This run uses the ASAP7 PDK with modified .lib files. The gates' delay, capacitance and power values were changed, so the results differ from those of the original ASAP7. The other PDK files (.lef, .gds, wire RC) are unchanged.

$ cat src/rtl/tx_reg_pipe.sv
// tx_reg_pipe: multi-stage valid/ready register pipeline for a transmit path.
// Each stage holds one data word and a valid flag. Bubbles collapse, so the
// pipe fills completely under backpressure and streams one word per cycle
// when the consumer is ready.
// Optional feature: define TX_REG_PIPE_CNT_EN to add the registered
// `occupancy` output (number of valid stages, 0..STAGES).
module tx_reg_pipe #(
    parameter int WIDTH  = 8,
    parameter int STAGES = 2
) (
    input  logic             clk,
    input  logic             reset,
    input  logic             flush,
    input  logic             in_valid,
    input  logic [WIDTH-1:0] in_data,
    output logic             in_ready,
    output logic             out_valid,
    output logic [WIDTH-1:0] out_data,
    input  logic             out_ready
`ifdef TX_REG_PIPE_CNT_EN
    ,
    output logic [$clog2(STAGES+1)-1:0] occupancy
`endif
);

    logic [WIDTH-1:0]  data_q  [STAGES];
    logic [STAGES-1:0] valid_q;

    logic [STAGES-1:0] advance;
    logic [STAGES-1:0] valid_in;
    logic [WIDTH-1:0]  data_in [STAGES];
    logic [STAGES-1:0] valid_next;

    // A stage advances when it or any stage downstream of it is empty, or the consumer takes the head word
    always_comb begin
        logic all_full;
        all_full = 1'b1;
        advance  = '0;
        for (int i = STAGES - 1; i >= 0; i--) begin
            all_full   = all_full & valid_q[i];
            advance[i] = out_ready || !all_full;
        end
    end

    assign in_ready = advance[0] && !flush && !reset;

    // What each stage would load if it advances: stage 0 takes the accepted input, others take their predecessor
    always_comb begin
        valid_in    = '0;
        valid_in[0] = in_valid && in_ready;
        data_in[0]  = in_data;
        for (int i = 1; i < STAGES; i++) begin
            valid_in[i] = valid_q[i-1];
            data_in[i]  = data_q[i-1];
        end
    end

    // Next valid flags: advancing stages take the incoming flag, stalled stages hold, flush empties everything
    always_comb begin
        valid_next = valid_q;
        for (int i = 0; i < STAGES; i++) begin
            if (advance[i]) begin
                valid_next[i] = valid_in[i];
            end
        end
        if (flush) begin
            valid_next = '0;
        end
    end

    // Stage registers: data only moves when a real word moves in, so bubbles and flushes leave data untouched
    always_ff @(posedge clk) begin
        if (reset) begin
            valid_q <= '0;
            for (int i = 0; i < STAGES; i++) begin
                data_q[i] <= '0;
            end
        end else begin
            valid_q <= valid_next;
            for (int i = 0; i < STAGES; i++) begin
                if (advance[i] && valid_in[i] && !flush) begin
                    data_q[i] <= data_in[i];
                end
            end
        end
    end

    assign out_valid = valid_q[STAGES-1];
    assign out_data  = data_q[STAGES-1];

`ifdef TX_REG_PIPE_CNT_EN
    localparam int CW = $clog2(STAGES + 1);

    logic [CW-1:0] count_next;

    // Population count of the flags that will be valid after this edge
    always_comb begin
        count_next = '0;
        for (int i = 0; i < STAGES; i++) begin
            count_next = count_next + CW'(valid_next[i]);
        end
    end

    // Occupancy register tracks the valid flags on the same edge
    always_ff @(posedge clk) begin
        if (reset) begin
            occupancy <= '0;
        end else begin
            occupancy <= count_next;
        end
    end
`endif

endmodule
$ cat config.mk
export PLATFORM = asap7
export DESIGN_NAME = tx_reg_pipe
export DESIGN_NICKNAME = d
export VERILOG_FILES = /design/src/rtl/tx_reg_pipe.sv
export SDC_FILE = /design/constraint.sdc
export NUM_CORES = 1
export LEC_CHECK = 0
export BUFFER_PORTS_ARGS = -buffer_cell BUFx4_ASAP7_75t_R
export CORE_MARGIN = 0.5
export CORE_UTILIZATION = 49
export CORNER = TC
export CTS_CLUSTER_SIZE = 40
export DETAILED_ROUTE_END_ITERATION = 10
export HOLD_SLACK_MARGIN = 12.0
export MAX_ROUTING_LAYER = M5
export PLACE_DENSITY = 0.74
export SYNTH_ARGS = -nofsm -noshare
export SYNTH_HDL_FRONTEND = slang
export SYNTH_SLANG_ARGS = --single-unit
export TC_NLDM_LIB_FILES = /design/modified/asap7sc7p5t_AO_RVT_TT_nldm_211120.lib /design/modified/asap7sc7p5t_INVBUF_RVT_TT_nldm_220122.lib /design/modified/asap7sc7p5t_OA_RVT_TT_nldm_211120.lib /design/modified/asap7sc7p5t_SIMPLE_RVT_TT_nldm_211120.lib /design/modified/asap7sc7p5t_SEQ_RVT_TT_nldm_220123.lib
$ cat constraint.sdc
# times in ps, capacitances in fF
create_clock -name clk -period 279 [get_ports clk]
set_input_delay 41.85 -clock clk [delete_from_list [all_inputs] [get_ports clk]]
set_output_delay 41.85 -clock clk [all_outputs]
set_load 1 [all_outputs]
$ cat asap7_excerpts/config.mk
# From asap7/config.mk (excerpt)
# The design's config.mk overrides what is set with ?=.
export DONT_USE_CELLS          = *x1p*_ASAP7* *xp*_ASAP7*
export DONT_USE_CELLS          += SDF* ICG*
export IO_PLACER_H             ?= M4
export IO_PLACER_V             ?= M5
export PLACE_DENSITY ?= 0.60
export MIN_ROUTING_LAYER       ?= M2
export MIN_CLK_ROUTING_LAYER   ?= M4
export MAX_ROUTING_LAYER       ?= M7
$ cat asap7_excerpts/tech.lef
# From asap7/lef/asap7_tech_1x_201209.lef (excerpt)
LAYER M2
  TYPE ROUTING ;
  DIRECTION HORIZONTAL ;
  WIDTH 0.018 ;
  PITCH 0.045 0.036 ;
END M2
LAYER M3
  TYPE ROUTING ;
  DIRECTION VERTICAL ;
  PITCH 0.036 ;
  WIDTH 0.018 ;
END M3
LAYER M4
  TYPE ROUTING ;
  DIRECTION HORIZONTAL ;
  PITCH 0.048 ;
  WIDTH 0.024 ;
END M4
LAYER M5
  TYPE ROUTING ;
  DIRECTION VERTICAL ;
  PITCH 0.048 ;
  WIDTH 0.024 ;
END M5
LAYER M6
  TYPE ROUTING ;
  DIRECTION HORIZONTAL ;
  PITCH 0.064 ;
  WIDTH 0.032 ;
END M6
LAYER M7
  TYPE ROUTING ;
  DIRECTION VERTICAL ;
  PITCH 0.064 ;
  WIDTH 0.032 ;
  TYPE ROUTING ;
  DIRECTION VERTICAL ;
END M7
# From asap7/lef/asap7sc7p5t_28_R_1x_220121a.lef (excerpt)
SITE asap7sc7p5t
  CLASS CORE ;
  SIZE 0.054 BY 0.270 ;
END asap7sc7p5t
$ cat asap7_excerpts/setRC.tcl
# From asap7/setRC.tcl (excerpt)
# kohm/um and fF/um, for estimates until the routed wires are extracted.
set_layer_rc -layer M2 -resistance 4.62311E-02 -capacitance 1.84542E-01
set_layer_rc -layer M3 -resistance 3.63251E-02 -capacitance 1.53955E-01
set_layer_rc -layer M4 -resistance 2.03083E-02 -capacitance 1.89434E-01
set_layer_rc -layer M5 -resistance 1.93005E-02 -capacitance 1.71593E-01
set_layer_rc -layer M6 -resistance 1.18619E-02 -capacitance 1.76146E-01
set_layer_rc -layer M7 -resistance 1.25311E-02 -capacitance 1.47030E-01
set_wire_rc -signal -resistance 3.23151E-02 -capacitance 1.73323E-01
set_wire_rc -clock -resistance 5.13971E-02 -capacitance 1.44549E-01
$ cat asap7_excerpts/modified/cells.lib
/* Modified .lib (not the original ASAP7 values) */
/* An excerpt, not the whole library; the values are the modified ones that the flow read. Cells:
   for some kinds of gate, the type with the most total area after synthesis of the first run. Some
   cells of the worst setup path after synthesis of the first run are included. Delay tables are
   given for some arcs of that path, cut to the rows and columns near its slews and loads. Where
   several tables fit an arc's edges, the slowest sets its delay; tables that set no delay on this
   path are left out. Further tables are examples, with their first few index points only. Units and
   nominal conditions, the same in each file, are given once. Other cells, attributes and tables are
   omitted. */
/* /design/modified/asap7sc7p5t_AO_RVT_TT_nldm_211120.lib (modified) */
library (asap7sc7p5t_AO_RVT_TT_nldm_211120) {
  delay_model : table_lookup;
  capacitive_load_unit (1,ff);
  leakage_power_unit : "1pW";
  time_unit : "1ps";
  voltage_unit : "1V";
  nom_voltage : 0.7;
  lu_table_template (delay_template_7x7_x1) {
    variable_1 : input_net_transition;
    variable_2 : total_output_net_capacitance;
  }
  power_lut_template (power_template_7x7_x1) {
    variable_1 : input_transition_time;
    variable_2 : total_output_net_capacitance;
  }
  cell (AO32x1_ASAP7_75t_R) {
    area : 0.11664;
    leakage_power () {
      value : 129.653;
    }
    pin (Y) {
      direction : output;
      function : "(A1 * A2 * A3) + (B1 * B2)";
      max_capacitance : 46.08;
      timing () {
        related_pin : "A1";
        timing_sense : positive_unate;
        timing_type : combinational;
        cell_rise (delay_template_7x7_x1) {
          index_1 ("5, 10");
          index_2 ("0.72, 1.44, 2.88");
          values ( \
            "37.0987, 43.2516, 54.032", \
            "39.2668, 45.5097, 56.2861" \
          );
        }
      }
      internal_power () {
        related_pin : "B2";
        when : "(!A1 * !A2 * !A3 * B1)";
        rise_power (power_template_7x7_x1) {
          index_1 ("5, 10, 20");
          index_2 ("0.72, 1.44, 2.88");
          values ( \
            "0.106842, 0.110717, 0.11471", \
            "0.104217, 0.108048, 0.112141", \
            "0.100189, 0.10305, 0.106076" \
          );
        }
      }
    }
    pin (A1) {
      direction : input;
      capacitance : 0.512447;
      rise_capacitance : 0.508481;
      fall_capacitance : 0.512447;
    }
    pin (A2) {
      direction : input;
      capacitance : 0.425209;
      rise_capacitance : 0.425209;
      fall_capacitance : 0.421446;
    }
    pin (A3) {
      direction : input;
      capacitance : 0.474634;
      rise_capacitance : 0.474634;
      fall_capacitance : 0.470272;
    }
    pin (B1) {
      direction : input;
      capacitance : 0.451912;
      rise_capacitance : 0.451912;
      fall_capacitance : 0.451898;
    }
    pin (B2) {
      direction : input;
      capacitance : 0.409156;
      rise_capacitance : 0.409156;
      fall_capacitance : 0.403383;
    }
  }
}
/* /design/modified/asap7sc7p5t_INVBUF_RVT_TT_nldm_220122.lib (modified) */
library (asap7sc7p5t_INVBUF_RVT_TT_nldm_211120) {
  lu_table_template (delay_template_7x7_x1) {
    variable_1 : input_net_transition;
    variable_2 : total_output_net_capacitance;
  }
  cell (BUFx6f_ASAP7_75t_R) {
    area : 0.1458;
    leakage_power () {
      value : 564.795;
    }
    pin (Y) {
      direction : output;
      function : "A";
      max_capacitance : 184.32;
      timing () {
        related_pin : "A";
        timing_sense : positive_unate;
        timing_type : combinational;
        cell_fall (delay_template_7x7_x1) {
          index_1 ("10, 20, 40");
          index_2 ("5.76, 11.52, 23.04");
          values ( \
            "22.5279, 26.7851, 34.3804", \
            "26.5312, 30.7888, 38.366", \
            "33.4506, 37.8561, 45.4955" \
          );
        }
      }
    }
    pin (A) {
      direction : input;
      capacitance : 1.47953;
      rise_capacitance : 1.47808;
      fall_capacitance : 1.47953;
    }
  }
  cell (INVx1_ASAP7_75t_R) {
    area : 0.04374;
    leakage_power () {
      value : 55.7631;
    }
    pin (Y) {
      direction : output;
      function : "!A";
      max_capacitance : 46.08;
      timing () {
        related_pin : "A";
        timing_sense : negative_unate;
        timing_type : combinational;
        cell_rise (delay_template_7x7_x1) {
          index_1 ("5, 10");
          index_2 ("0.72, 1.44");
          values ( \
            "6.14736, 8.75871", \
            "7.74243, 10.3382" \
          );
        }
      }
    }
    pin (A) {
      direction : input;
      capacitance : 0.843102;
      rise_capacitance : 0.843102;
      fall_capacitance : 0.84272;
    }
  }
}
/* /design/modified/asap7sc7p5t_OA_RVT_TT_nldm_211120.lib (modified) */
library (asap7sc7p5t_OA_RVT_TT_nldm_211120) {
  lu_table_template (delay_template_7x7_x1) {
    variable_1 : input_net_transition;
    variable_2 : total_output_net_capacitance;
  }
  power_lut_template (power_template_7x7_x1) {
    variable_1 : input_transition_time;
    variable_2 : total_output_net_capacitance;
  }
  cell (OAI22x1_ASAP7_75t_R) {
    area : 0.1458;
    leakage_power () {
      value : 325.496;
    }
    pin (Y) {
      direction : output;
      function : "(!A1 * !A2) + (!B1 * !B2)";
      max_capacitance : 46.08;
      timing () {
        related_pin : "A2";
        timing_sense : negative_unate;
        timing_type : combinational;
        when : "(!A1 * B1 * !B2)";
        cell_rise (delay_template_7x7_x1) {
          index_1 ("5, 10, 20");
          index_2 ("0.72, 1.44");
          values ( \
            "10.6354, 13.7649", \
            "12.1377, 15.285", \
            "15.2714, 18.55" \
          );
        }
      }
      internal_power () {
        related_pin : "B2";
        when : "(!A1 * A2 * !B1)";
        rise_power (power_template_7x7_x1) {
          index_1 ("5, 10");
          index_2 ("0.72, 1.44, 2.88");
          values ( \
            "0.394366, 0.395227, 0.396827", \
            "0.388124, 0.388274, 0.392576" \
          );
        }
      }
    }
    pin (A1) {
      direction : input;
      capacitance : 1.20941;
      rise_capacitance : 1.19127;
      fall_capacitance : 1.20941;
    }
    pin (A2) {
      direction : input;
      capacitance : 1.36527;
      rise_capacitance : 1.36527;
      fall_capacitance : 1.36311;
    }
    pin (B1) {
      direction : input;
      capacitance : 1.10599;
      rise_capacitance : 1.10409;
      fall_capacitance : 1.10599;
    }
    pin (B2) {
      direction : input;
      capacitance : 1.26762;
      rise_capacitance : 1.26762;
      fall_capacitance : 1.25012;
    }
  }
}
/* /design/modified/asap7sc7p5t_SIMPLE_RVT_TT_nldm_211120.lib (modified) */
library (asap7sc7p5t_SIMPLE_RVT_TT_nldm_211120) {
  lu_table_template (delay_template_7x7_x1) {
    variable_1 : input_net_transition;
    variable_2 : total_output_net_capacitance;
  }
  cell (NOR3x2_ASAP7_75t_R) {
    area : 0.2916;
    leakage_power () {
      value : 408.471;
    }
    pin (Y) {
      direction : output;
      function : "(!A * !B * !C)";
      max_capacitance : 92.16;
      timing () {
        related_pin : "A";
        timing_sense : negative_unate;
        timing_type : combinational;
        cell_rise (delay_template_7x7_x1) {
          index_1 ("5, 10");
          index_2 ("1.44, 2.88, 5.76");
          values ( \
            "9.76952, 12.9076, 18.9651", \
            "11.1644, 14.286, 20.4955" \
          );
        }
      }
    }
    pin (A) {
      direction : input;
      capacitance : 3.70136;
      rise_capacitance : 3.70136;
      fall_capacitance : 3.69046;
    }
    pin (B) {
      direction : input;
      capacitance : 3.61975;
      rise_capacitance : 3.47809;
      fall_capacitance : 3.61975;
    }
    pin (C) {
      direction : input;
      capacitance : 3.33917;
      rise_capacitance : 3.18197;
      fall_capacitance : 3.33917;
    }
  }
  cell (OR2x2_ASAP7_75t_R) {
    area : 0.08748;
    leakage_power () {
      value : 228.283;
    }
    pin (Y) {
      direction : output;
      function : "(A) + (B)";
      max_capacitance : 92.16;
      timing () {
        related_pin : "A";
        timing_sense : positive_unate;
        timing_type : combinational;
        cell_fall (delay_template_7x7_x1) {
          index_1 ("40, 80");
          index_2 ("1.44, 2.88");
          values ( \
            "48.8329, 54.1182", \
            "59.2532, 64.851" \
          );
        }
      }
    }
    pin (A) {
      direction : input;
      capacitance : 0.658732;
      rise_capacitance : 0.644095;
      fall_capacitance : 0.658732;
    }
    pin (B) {
      direction : input;
      capacitance : 0.676993;
      rise_capacitance : 0.676993;
      fall_capacitance : 0.675427;
    }
  }
  cell (OR3x1_ASAP7_75t_R) {
    area : 0.08748;
    pin (Y) {
      direction : output;
      function : "(A) + (B) + (C)";
      max_capacitance : 46.08;
      timing () {
        related_pin : "C";
        timing_sense : positive_unate;
        timing_type : combinational;
        cell_fall (delay_template_7x7_x1) {
          index_1 ("20, 40, 80");
          index_2 ("1.44, 2.88");
          values ( \
            "53.1741, 62.2402", \
            "58.8707, 67.9996", \
            "67.1858, 76.6317" \
          );
        }
      }
    }
    pin (A) {
      direction : input;
      capacitance : 0.768962;
      rise_capacitance : 0.768962;
      fall_capacitance : 0.766236;
    }
    pin (B) {
      direction : input;
      capacitance : 0.718981;
      rise_capacitance : 0.704266;
      fall_capacitance : 0.718981;
    }
    pin (C) {
      direction : input;
      capacitance : 0.719352;
      rise_capacitance : 0.703265;
      fall_capacitance : 0.719352;
    }
  }
}
/* /design/modified/asap7sc7p5t_SEQ_RVT_TT_nldm_220123.lib (modified) */
library (asap7sc7p5t_SEQ_RVT_TT_nldm_220123) {
  lu_table_template (delay_template_7x7) {
    variable_1 : input_net_transition;
    variable_2 : total_output_net_capacitance;
  }
  power_lut_template (passive_power_template_7x1) {
    variable_1 : input_transition_time;
  }
  cell (DFFHQNx1_ASAP7_75t_R) {
    area : 0.2916;
    leakage_power () {
      value : 532.99;
    }
    pin (QN) {
      direction : output;
      function : "IQN";
      max_capacitance : 46.08;
      timing () {
        related_pin : "CLK";
        timing_sense : non_unate;
        timing_type : rising_edge;
        cell_fall (delay_template_7x7) {
          index_1 ("5, 10");
          index_2 ("2.88, 5.76, 11.52");
          values ( \
            "81.344, 98.4923, 126.964", \
            "83.7427, 100.892, 129.356" \
          );
        }
      }
    }
    pin (CLK) {
      direction : input;
      capacitance : 0.450999;
      rise_capacitance : 0.450744;
      fall_capacitance : 0.450999;
      internal_power () {
        when : "(!D * !QN)";
        fall_power (passive_power_template_7x1) {
          index_1 ("5, 10");
          values ( \
            "0.430378, 0.427804" \
          );
        }
      }
    }
    pin (D) {
      direction : input;
      capacitance : 0.530881;
      rise_capacitance : 0.530881;
      fall_capacitance : 0.527921;
    }
    ff (IQN,IQNN) {
      clocked_on : "CLK";
      next_state : "!D";
    }
  }
}
Results with the modified .lib:
# --- Use of the excerpt's cells after synthesis of the first run ---
synth_cell_usage:
  columns: ["cell", "count", "area_um2"]
  rows:
  - ["DFFHQNx1", 18, 5.249]
  - ["OAI22x1", 8, 1.166]
  - ["AO32x1", 8, 0.933]
  - ["INVx1", 20, 0.875]
  - ["NOR3x2", 1, 0.292]
  - ["BUFx6f", 1, 0.146]
  - ["OR2x2", 1, 0.087]
  - ["OR3x1", 1, 0.087]
  - ["types not in the excerpt (5)", 7, 0.875]
  - ["total", 65, 9.710]

# --- Cell delays on the worst setup path before layout of the first run ---
# No wires, ideal clock.
synth_path_start:
  path_kind: "register to register"
  launch_clock_arrival_ps: 0.0
synth_path_arcs:
  columns: ["cell", "arc", "edge_in_out", "input_transition_ps", "fanout", "output_load_fF", "arc_delay_ps"]
  rows:
  - ["DFFHQNx1", "CLK -> QN", "rise -> fall", 0.0, 3, 3.28, 81.3]
  - ["OR2x2", "A -> Y", "fall -> fall", 51.7, 2, 1.80, 53.2]
  - ["OR3x1", "C -> Y", "fall -> fall", 20.4, 1, 1.48, 53.5]
  - ["BUFx6f", "A -> Y", "fall -> fall", 26.8, 8, 10.90, 32.7]
  - ["OAI22x1", "A2 -> Y", "fall -> rise", 19.6, 1, 0.53, 14.3]
synth_capture:
  t_arrival_ps: 235.1
  required_time_ps: 252.5
  setup_slack_ps: 17.4

Results with the modified .lib:
==> results of run 1 <==
## cell usage after synthesis, drive strengths merged
cell type  number  area share
NOR2            2       0.018
BUF             1       0.015
OR3             1      0.0090
OR2             1      0.0090
AO32            8       0.096
INV            20       0.090
OAI21           1       0.012
OA31            1       0.023
OAI22           8        0.12
OA21            2       0.021
NOR3            2       0.047
DFFHQN         18        0.54
## power by group through the flow
| stage | Sequential [mW] | Clock (mW) | Combinational, mW |
|---|---|---|---|
| final | 0.0608 | 0.0341 | 0.0155 |
| after global routing | 0.0610 | 0.0369 | 0.0163 |
| after CTS | 0.0609 | 0.0350 | 0.0155 |
| after detailed placement | 0.0635 | 0 | 0.0141 |
| after global placement | 0.0634 | 0 | 0.0139 |
| after floorplan | 0.0633 | 0 | 0.00633 |
## critical path, delay by kind of cell (launching register included)
kind / cells / cell delay, ps
AOI/OAI and AO/OA: 1 / 14
buffers and inverters: 2 / 70
DFF: 1 / 93
and+or+nand+nor: 2 / 90
## flip-flops by register name, summed over array words and instances (netlist names)
register and flops:
data_q 16, valid_q 2
## area by class of cell
| class | instances | area share |
|---|---|---|
| Sequential cell | 18 | 0.379 |
| Clock buffer | 3 | 0.0158 |
| Multi-Input combinational cell | 26 | 0.249 |
| Clock inverter | 1 | 0.00316 |
| Inverter | 20 | 0.0632 |
| Tap cell | 32 | 0.0674 |
| Timing Repair Buffer | 31 | 0.222 |
## logic make-up after synthesis
family | after synthesis
flip-flops | 18
AO/OA/AOI/OAI | 20
AND/OR/NAND/NOR | 6
buffers and inverters | 21
## cells in the final DEF (no fill, tap or decap)
cell / n
AO32x1_ASAP7_75t_R: 8
BUFx2_ASAP7_75t_R: 3
BUFx3_ASAP7_75t_R: 9
BUFx4_ASAP7_75t_R: 21
BUFx6f_ASAP7_75t_R: 1
DFFHQNx1_ASAP7_75t_R: 18
INVx1_ASAP7_75t_R: 21
NOR2x1_ASAP7_75t_R: 2
NOR3x1_ASAP7_75t_R: 1
NOR3x2_ASAP7_75t_R: 1
OA21x2_ASAP7_75t_R: 2
OA31x2_ASAP7_75t_R: 1
OAI21x1_ASAP7_75t_R: 1
OAI22x1_ASAP7_75t_R: 8
OR2x2_ASAP7_75t_R: 1
OR3x1_ASAP7_75t_R: 1
## worst paths after layout
| path | cells after the start | endpoint | slack [ps] | start |
|---|---|---|---|---|
| worst min register to register | 1 | data_q[0][14] | 68 | data_q[0][6] |
| worst max-delay path | 5 | data_q[0][11] | -10 | valid_q[0] |
| worst max register to register | 5 | data_q[0][11] | -10 | valid_q[0] |
| worst min-delay path | 2 | valid_q[0] | 22 | in_valid |
## layer usage
layer / share of wire / vias to the layer above
M4: 0.057 / 14
M5: 0.069 / 0
M3: 0.48 / 34
M2: 0.39 / 361
M6: 0 / 0
M7: 0 / -
M1: - / 289
## timing repair
action,CTS,global route
pin swaps,9,2
setup endpoints to repair,4,14
setup buffers,6,0
resized for setup,1,1
gates cloned,0,0
==> impl.org, run 1 <==
** Placed design
- Dpl ws :: 6.66 ps
- Cell count after placement :: 121
- Final weighted congestion of routability-driven global placement :: 0.509
- Once placement finished, the instance area stood at 13.0 um2.
- HPWL Detailed :: 118 um
- During placement, the flow inserted port buffers numbering 22.

** Drt
- Initial DRC count :: 3
- Wire per inst :: 1.21 um
- Count of TritonRoute iterations in the first routing pass :: 2
- Wires add up to 159 um.
- Summed over all nets, wire length on M3 after detailed routing comes to 76 um.
- Post-detailed-route DRC marker count :: 0
- The final route contains 698 vias.
- In the final routing, the length of wire on M2 measures 62 um.
- In this run the remaining antenna-violating nets after routing total 0.
- Post-detailed-route via-to-cell ratio :: 5.33
- Routed M4 length :: 9 um

** Layout
- Number of fill cells in the layout :: 114
- Non-filler cells, final :: 131
- In the final layout, flip-flops and latches occupy 5.25 um2.
- Final net count :: 113
- Compared with the post-synthesis result, the final layout area differs by 42.5%.
- Once layout is done, the placed cells without fillers occupy 13.8 um2.
- In the final layout, the multi-input gates occupy 3.44 um2.
- 0 antenna diodes ended up in the layout.
- In the final layout, the share of cells above drive strength 1 is 0.394.
- Measured on the finished design, the core utilization comes to 0.732.

** Power
- Clock share of power :: 0.309
- Final Total Pwr :: 0.111 mW
- Static Leak :: 22.0 nW
- Summed over all nets, the switching power comes to 0.0324 mW.
- Of the total power, registers draw 0.551.
- Switching share of total power :: 0.293
- Worst vdd ir :: 3.11 mV
- Internal power of the cells :: 0.0781 mW
- Share of power burned in combinational logic :: 0.141
- PD cells :: 7990 nW/um2

** Die
- I/O pin total :: 23
- In this run the core area contains 16 standard-cell rows.
- In this run the vertical extent of the chip is 5.45 um.
- Core area :: 18.9 um2
- The initial utilization of the core area, before any placement, comes to 0.514.
- The die is 5.45 um wide.
- The die covers 29.7 um2.

** Setup path
- Crit path largest cell delay :: 93 ps
- Walking the worst path, the cells encountered are BUFx3 -> OR2x2 -> OR3x1 -> BUFx3 -> OAI22x1.
- Worst EP required :: 312 ps
- Arrival time of data at the critical path endpoint :: 321 ps
- The worst setup path is of the flip-flop to flip-flop kind.
- Worst path slowest cell :: DFFHQNx1_ASAP7_75t_R
- STA classifies the critical path endpoint as a flip-flop.
- STA classifies the critical path startpoint as a flip-flop.
- In this run the worst path has a maximum fanout of 5.
- Cell repeated most along the worst path :: BUFx3_ASAP7_75t_R

** CTS
- CTS placed an instance of BUFx2_ASAP7_75t_R at the clock tree root.
- In this run, CTS created clock tree buffers numbering 3.
- Clk buf depth :: 2
- Sinks on the clock net :: 18
- For this design, the CTS-stage hold fixing added 0 buffers.
- Htree depth :: 1
- The clock reaches the later pin of the worst-skew pair after 52 ps.
- CTS tree :: done
- Clk pin slew, worst setup/hold paths :: 34 ps

** STA
- Worst hold margin :: 21.5 ps
- At the pin with the least slew margin, the transition time is 99.4 ps.
- Worst rel slew slack :: 0.689
- Final Cycle Share :: 1.03
- For the final routed database, the setup TNS stands at -55.9 ps.
- RSZ-0062 raised after global routing :: yes
- Final number of hold-violating endpoints :: 0
- Setup violations remaining at the end of the flow were counted as 8.
- Between clock sinks in the finished design, the worst skew comes to 4.15 ps.
- Fmax :: 3.47 GHz
- The max-slew violation count is 0.
- Post-route worst setup slack :: -9.58 ps
- Final period demand of the worst path :: 289 ps

** Logic synthesis
- The cell area that synthesis handed to floorplanning was 9.71 um2.
- Of the total synthesized cell area, the portion taken by full adders, half adders and majority gates is 0.
- Dividing the synthesized area by the synthesized cell count gives 0.149 um2.
- The number of different library cells used by synthesis comes to 13.
- Total of flip-flops plus latches after synthesis :: 18
- Of the total synthesized cell area, the portion taken by XOR and XNOR cells is 0.
- In the synthesized netlist, the number of instances is 65.
- Largest family of logic cells by synthesized area :: compound AO/OA/AOI/OAI gates
- For this run, the number of Yosys warnings is 1.
- The number of nets in the synthesized netlist is 78.
- Compound-cell area share of the yosys netlist :: 0.272
- Share of synthesized cell area in and, or, nand and nor gates :: 0.0826
- For this run, the register share of the synthesized area comes to 0.541.

** Global route
- M4 track demand over resource in global routing :: 0.0209
- The number of global-route vias before repair came to 748.
- M3 Resource Use GR :: 0.152
- For this run, global-route usage on M2 was measured as 0.173.
- First-pass GRT wire length :: 285 um
- Combined global-route utilization of all metal layers :: 0.105
- Global route hottest layer :: M2
- Final global-route overflow total :: 0
- Entering global routing, the biggest net connects 11 pins.

** Outcome
- Violations in the final reports :: negative setup slack
- The flow ran to the end, but the final reports show violations.

** Worst hold path
- The path class of the tightest hold or removal check is input port to flip-flop.

** Flow run
- Across the run, the number of max-cap violations was 0.
Note: power is estimated with default switching activity, not from simulation.
==> run 2: changes to the inputs <==
TNS_END_PERCENT = 10   (was default)
Results with the modified .lib:
==> run 2 against run 1 <==
Net effect:
- the flow still finishes with violations (negative setup slack)
- clock-buffer cell count stayed put
- design area is 0.21% lower
- register-to-register slack hardly changed
- critical endpoint unchanged
- largest power group unchanged
==> impl.org, run 2 (synthesized netlist as in run 1, its figures left out) <==
** CTS
- The number of sinks handled by clock tree synthesis was 18 (unchanged).
- The number of CTS-inserted buffers came to 3 (unchanged).
- Clk pin slew, worst setup/hold paths :: 34 ps (about the same)
- The worst-skew pair later-pin latency came to 52 ps (about the same).
- CTS tree :: done
- The level count of the clock H-tree came to 1 (unchanged).
- Hold buffers post-CTS :: 0 (unchanged)
- The maximum buffer depth of the clock tree is 2 (unchanged).
- The cell sitting at the root of the clock tree is a BUFx2_ASAP7_75t_R.

** Drt
- The routed length on M3 came to 74 um (-2.6%).
- The sum of routed wire segments on M2 is 63 um (+1.6%).
- Wire per inst :: 1.20 um (-1.3%)
- The wire length after detailed routing is 157 um (-1.3%).
- Remaining number of nets flagged by the antenna check after routing :: 0 (unchanged)
- The vias per cell is 5.33 (unchanged).
- The M4 wirelength from detailed routing came to 8 um (-11%).
- The DRC violation count after routing came to 0 (unchanged).
- The via count is 698 (unchanged).
- Initial DRC count :: 3 (unchanged)
- Count of TritonRoute iterations in the first routing pass :: 2 (unchanged)

** Setup path
- Worst-path fanout max :: 5 (unchanged)
- Setup crit end kind :: flip-flop
- Crit path largest cell delay :: 93 ps (about the same)
- The critical path is of the flip-flop to flip-flop type.
- CP Capture Point :: data_q[0][11]
- The number of cells on the worst reg-to-reg path was 5 (unchanged).
- The critical path starts at valid_q[0].
- Among the stages of the critical path, the cell type that occurs most often is BUFx3_ASAP7_75t_R.
- The data arrival time of the worst path came to 321 ps (about the same).
- The endpoint identified for the worst register-to-register timing path is data_q[0][11].
- Worst R2R Setup Slack :: -10 ps (about the same)
- Series of cell instances along the critical path :: BUFx3 -> OR2x2 -> OR3x1 -> BUFx3 -> OAI22x1
- In this run the critical register-to-register path is launched from valid_q[0].
- Critical Path Source Type :: flip-flop
- Worst path slowest cell :: DFFHQNx1_ASAP7_75t_R
- The worst path required time is 312 ps (about the same).

** Die
- The width of the die is 5.45 um (unchanged).
- The core area came to 18.9 um2 (unchanged).
- Height of the die :: 5.45 um (unchanged)
- The site row count is 16 (unchanged).
- DIE AREA :: 29.7 um2 (unchanged)
- Starting density of the core :: 0.514 (unchanged)
- The number of ports placed on the die boundary is 23 (unchanged).

** STA
- The worst path setup slack after routing is -9.60 ps (-0.0200 ps).
- Setup repair after global routing could not meet its margin everywhere.
- Final number of hold-violating endpoints :: 0 (unchanged)
- Worst rel slew slack :: 0.689 (unchanged)
- Setup TNS :: -56.0 ps (-0.103 ps)
- Number of max-slew violations in the final report :: 0 (unchanged)
- Fmax :: 3.46 GHz (about the same)
- The setup-violating endpoint count in the final report came to 8 (unchanged).
- The actual transition at the worst max-transition pin came to 99.4 ps (unchanged).
- The post-route minimum period is 289 ps (+0.0200 ps).
- The portion of the clock cycle consumed by the worst path in the final layout is 1.03 (about the same).
- Worst clock skew :: 4.17 ps (+0.0180 ps)

** Layout
- Flip-flop count of the largest register, all copies and words added :: 16 (unchanged)
- Final net count :: 113 (unchanged)
- Commonest non-fill, non-tap cells in the layout :: INVx1_ASAP7_75t_R (21), BUFx4_ASAP7_75t_R (21), DFFHQNx1_ASAP7_75t_R (18), BUFx3_ASAP7_75t_R (9)
- In the final layout, the registers with the most flip-flops are data_q x16, valid_q x2.
- The final antenna diode count came to 0 (unchanged).
- Register with the most flip-flops :: data_q
- Share of cells above drive strength 1 :: 0.394 (unchanged)
- Relative to the synthesized area, the layout overhead comes to 42.2%.
- The final instance area was 13.8 um2 (-0.21%).

** Power
- The total power came to 0.110 mW (-0.17%).
- Static Leak :: 21.9 nW (-0.53%)
- PD cells :: 7990 nW/um2 (about the same)
- The worst voltage drop across the vdd grid was 3.12 mV (+0.26%).

** Placed design
- Dpl cell area :: 13.0 um2 (unchanged)
- The count of port buffers added during placement is 22 (unchanged).
- Dpl ws :: 6.66 ps (unchanged)
- The routability congestion estimate from global placement came to 0.509 (unchanged).
- HPWL Detailed :: 118 um (unchanged)

** Global route
- The maximum number of pins on one net before global-route repair was 11 (unchanged).
- First-pass GRT wire length :: 285 um (unchanged)
- Final global-route overflow total :: 0 (unchanged)
- The total global routing track utilization is 0.105 (unchanged).
- The number of global-route vias before repair was 748 (unchanged).

** Outcome
- The run finished, with violations left.
- Violations in the final reports :: negative setup slack

** Worst hold path
- Launch point of the worst hold path :: in_valid
- Hold WC Path Type :: input port to flip-flop

** Flow run
- The reported max-cap violation count is 0 (unchanged).
run 2: cell count changes in the layout (fill, tap and decap cells not counted):
cell,delta
BUFx4f_ASAP7_75t_R,+1
BUFx6f_ASAP7_75t_R,-1
run 2: how the worst min path moves through the flow:
stage / endpoint / slack, ps / cells after the start
floorplan: valid_q[0] / 50 / 1
global placement: data_q[0][9] / 72 / 1
detailed placement: data_q[0][14] / 72 / 1
CTS: valid_q[0] / 21 / 2
global route: valid_q[0] / 19 / 2
finish: valid_q[0] / 22 / 2
run 2: what timing repair did:
item                                    4_1_cts  5_1_grt
pin swaps                                     9        2
setup buffers                                 6        0
endpoints found under the setup margin        4       14
resized for setup                             1        0
run 2: worst max-delay path: cells and delay by family (launching register included):
family / cells / cell delay, ps
AOI/OAI and AO/OA: 1 / 14
buffers and inverters: 2 / 70
DFF: 1 / 93
and+or+nand+nor: 2 / 90
run 2: metal layers:
| layer | global-route usage | up-vias | part of all wire |
|---|---|---|---|
| M7 | - | - | 0 |
| M6 | - | 0 | 0 |
| M5 | 0.0524 | 0 | 0.070 |
| M4 | 0.0209 | 14 | 0.051 |
| M3 | 0.152 | 34 | 0.47 |
| M2 | 0.173 | 361 | 0.40 |
| M1 | - | 289 | - |
run 2: per-stage QoR:
step,cells,utilization,hold slack [ps]
after global placement,121,0.688,71.6
after CTS,131,0.731,20.7
after detailed placement,121,0.688,71.9
after floorplan,65,-,49.9
final,131,0.731,21.5
after global routing,131,0.731,19.2
run 2: power breakdown:
part	leakage (nW)	internal, mW	switching (mW)	total [mW]
Combinational	12.3	0.00808	0.00727	0.0154
Clock	0.310	0.0110	0.0231	0.0341
Sequential	9.23	0.0589	0.00197	0.0608
run 2: layout make-up:
cell class	instances	area [um2]
clock inverter	1	0.0437
tap	32	0.933
fill	112	5.09
multi-input combinational	26	3.44
sequential	18	5.25
timing repair buffer	31	3.05
inverter	20	0.875
clock buffer	3	0.219
==> run 3: changes to the inputs <==
PLACE_DENSITY = 0.78   (was 0.74)
SLEW_MARGIN = 20   (was default)
Results with the modified .lib:
==> run 3 against run 2 <==
Net effect:
- the flow still finishes with violations (negative setup slack)
- flip-flop and latch count is the same
- hold slack improved by 2.4 ps
- clock skew is 0.15 ps lower
- sequential power barely moved
- clock-buffer cell count did not move
- clock power decreased by 5.9%
- largest cell class unchanged
==> impl.org, run 3 (synthesized netlist as in run 1, its figures left out) <==
** STA
- The portion of the clock cycle consumed by the worst path in the final layout came to 1.03 (-0.00467).
- Worst rel slew slack :: 0.696 (+0.00654)
- Final setup viols :: 9 (+1)
- Post-route worst setup slack :: -8.30 ps (+1.30 ps)
- Worst hold margin :: 23.9 ps (+2.42 ps)
- Fmax :: 3.48 GHz (+0.45%)
- Number of max-slew violations in the final report :: 0 (unchanged)
- RSZ-0062 raised after global routing :: yes
- The clock skew came to 4.02 ps (-0.151 ps).
- The actual transition at the worst max-transition pin came to 97.3 ps (-2.09 ps).
- The post-route minimum period is 287 ps (-1.30 ps).
- Final number of hold-violating endpoints :: 0 (unchanged)

** Die
- Overall die width :: 5.45 um (unchanged)
- Starting density of the core :: 0.514 (unchanged)
- I/O pin total :: 23 (unchanged)
- Cell row count :: 16 (unchanged)
- The die area was 29.7 um2 (unchanged).
- The core area was 18.9 um2 (unchanged).
- The overall die height was 5.45 um (unchanged).

** CTS
- Cell at the root of the clock tree :: BUFx2_ASAP7_75t_R
- Worst-skew pair later-pin latency :: 51 ps (about the same)
- Htree depth :: 1 (unchanged)
- The number of CTS-inserted buffers is 3 (unchanged).
- The clock transition time at the flip-flop clock pins of the worst setup and hold paths came to 32 ps (-2 ps).
- The number of sinks handled by clock tree synthesis came to 18 (unchanged).
- TritonCTS built the clock tree.
- Count of instances resized after the clock tree is built :: 0 (-1)
- The maximum buffer depth of the clock tree came to 2 (unchanged).

** Setup path
- The number of cells on the worst reg-to-reg path is 5 (unchanged).
- Worst EP required :: 310 ps (about the same)
- Crit path largest cell delay :: 93 ps (about the same)
- Kind of cell with the highest combined delay on the critical path :: flip-flops
- Worst-path fanout max :: 8 (+3)
- Series of cell instances along the critical path :: BUFx3 -> OR2x2 -> OR3x1 -> BUFx6f -> OAI22x1
- The data arrival time of the worst path is 319 ps (-3 ps).
- Buffer and inverter count on the worst path :: 2 (unchanged)
- The number of cells on the critical path was 5 (unchanged).
- Critical Path Source Type :: flip-flop
- Setup crit end kind :: flip-flop
- The worst setup path is of the flip-flop to flip-flop kind.
- Worst path slowest cell :: DFFHQNx1_ASAP7_75t_R

** Worst hold path
- Depth of the worst hold-timing path :: 2 (unchanged)
- The worst hold path belongs to the class input port to flip-flop.

** Global route
- Combined global-route utilization of all metal layers :: 0.0913 (-0.0133)
- First-pass GRT wire length :: 247 um (-13%)
- Via count of the first global-routing pass :: 647 (-14%)
- The global route total overflow is 0 (unchanged).
- The maximum number of pins on one net before global-route repair came to 11 (unchanged).

** Placed design
- The cell count after placement is 119 (-1.7%).
- The count of port buffers added during placement came to 22 (unchanged).
- The worst-case setup slack after placement is 12.2 ps (+5.58 ps).
- HPWL Detailed :: 109 um (-7.5%)
- The routability congestion estimate from global placement came to 0.523 (+2.8%).

** Layout
- Most common cell after layout, fill and taps aside :: BUFx4_ASAP7_75t_R
- The largest registers in the layout are data_q x16, valid_q x2.
- The share of final-layout standard cells stronger than drive strength 1 came to 0.379 (-0.0150).
- Compared with the post-synthesis result, the final layout area differs by 39.5%.
- Final net count :: 110 (-2.7%)
- Commonest non-fill, non-tap cells in the layout :: BUFx4_ASAP7_75t_R (22), INVx1_ASAP7_75t_R (20), DFFHQNx1_ASAP7_75t_R (18), OAI22x1_ASAP7_75t_R (8), AO32x1_ASAP7_75t_R (8)
- Number of fill cells in the layout :: 103 (-8.0%)
- data_q holds more flip-flops than any other register.
- The flip-flop count of the largest register after layout was 16 (unchanged).
- The final antenna diode count was 0 (unchanged).
- The filler-free cell count of the finished design is 127 (-3.1%).

** Flow run
- Max-Cap Viols :: 0 (unchanged)

** Drt
- Post-detailed-route DRC marker count :: 0 (unchanged)
- Routed M4 length :: 14 um (+75%)
- Initial DRC count :: 4 (+1)
- The number of nets with antenna violations after detailed routing was 0 (unchanged).
- The average routed wire per standard cell is 1.22 um (+1.8%).
- Total wire length :: 155 um (-1.3%)
- After detailed routing, no signal wire sits above M5.
- Count of TritonRoute iterations in the first routing pass :: 2 (unchanged)
- The routed length on M3 came to 73 um (-1.4%).
- Post-detailed-route via-to-cell ratio :: 5.18 (-2.8%)
- The sum of routed wire segments on M2 was 58 um (-7.9%).
- The via count was 658 (-5.7%).

** Power
- The worst voltage drop across the vdd grid is 2.80 mV (-10%).
- PD cells :: 7970 nW/um2 (-0.29%)
- Static Leak :: 21.3 nW (-2.5%)

** Outcome
- Run status :: finished, violations left
- The final reports fail on negative setup slack.
==> run 3: changes by cell type in the layout (fill, tap and decap cells not counted), sizes merged <==
cell and delta:
INV -1, BUF -3
==> run 3: final cells by class <==
| cell class | instances | area (um2) | share of cell area |
|---|---|---|---|
| sequential | 18 | 5.25 | 0.388 |
| multi-input combinational | 26 | 3.44 | 0.254 |
| timing repair buffer | 28 | 2.83 | 0.209 |
| tap | 32 | 0.933 | 0.0689 |
| inverter | 20 | 0.875 | 0.0646 |
| clock buffer | 3 | 0.219 | 0.0161 |
==> run 3: worst paths after layout <==
path | slack, ps | startpoint | end
worst max register to register | -8 | valid_q[0] | data_q[0][13]
worst min-delay path | 24 | in_valid | valid_q[0]
worst min register to register | 69 | data_q[0][1] | data_q[0][9]
worst max-delay path | -8 | valid_q[0] | data_q[0][13]
==> run 3: routing by layer <==
layer | vias to the layer above | global-route usage
M7 | - | -
M6 | 0 | -
M5 | 0 | 0.0401
M4 | 15 | 0.0253
M3 | 36 | 0.135
M2 | 326 | 0.146
M1 | 281 | -
==> run 3: through the flow <==
| stage | area (um2) | util | total power, mW | TNS, ps |
|---|---|---|---|---|
| 3_5_place_dp | 12.9 | 0.682 | 0.0775 | 0 |
| 2_1_floorplan | 9.71 | - | 0.0696 | 0 |
| 5_1_grt | 13.5 | 0.717 | 0.111 | -120 |
| 3_3_place_gp | 12.9 | 0.682 | 0.0774 | 0 |
| 6_report | 13.5 | 0.717 | 0.108 | -53.0 |
| 4_1_cts | 13.5 | 0.712 | 0.108 | -21.4 |
==> run 3: worst register-to-register path: cells and delay by family (launching register included) <==
kind | cells | stage delay [ps]
flip-flops | 1 | 93
AO/OA/AOI/OAI | 1 | 16
AND/OR/NAND/NOR | 2 | 92
buffers and inverters | 2 | 68
==> run 3: timing repair <==
item,4_1_cts,5_1_grt
hold buffers,0,0
pin swaps,5,5
setup endpoints to repair,1,13
setup buffers,4,1
==> run 3: report_power, final <==
| group | total, mW | internal, mW | switching (mW) |
|---|---|---|---|
| registers | 0.0608 | 0.0589 | 0.00194 |
| logic | 0.0150 | 0.00783 | 0.00716 |
| clock network | 0.0321 | 0.0104 | 0.0217 |
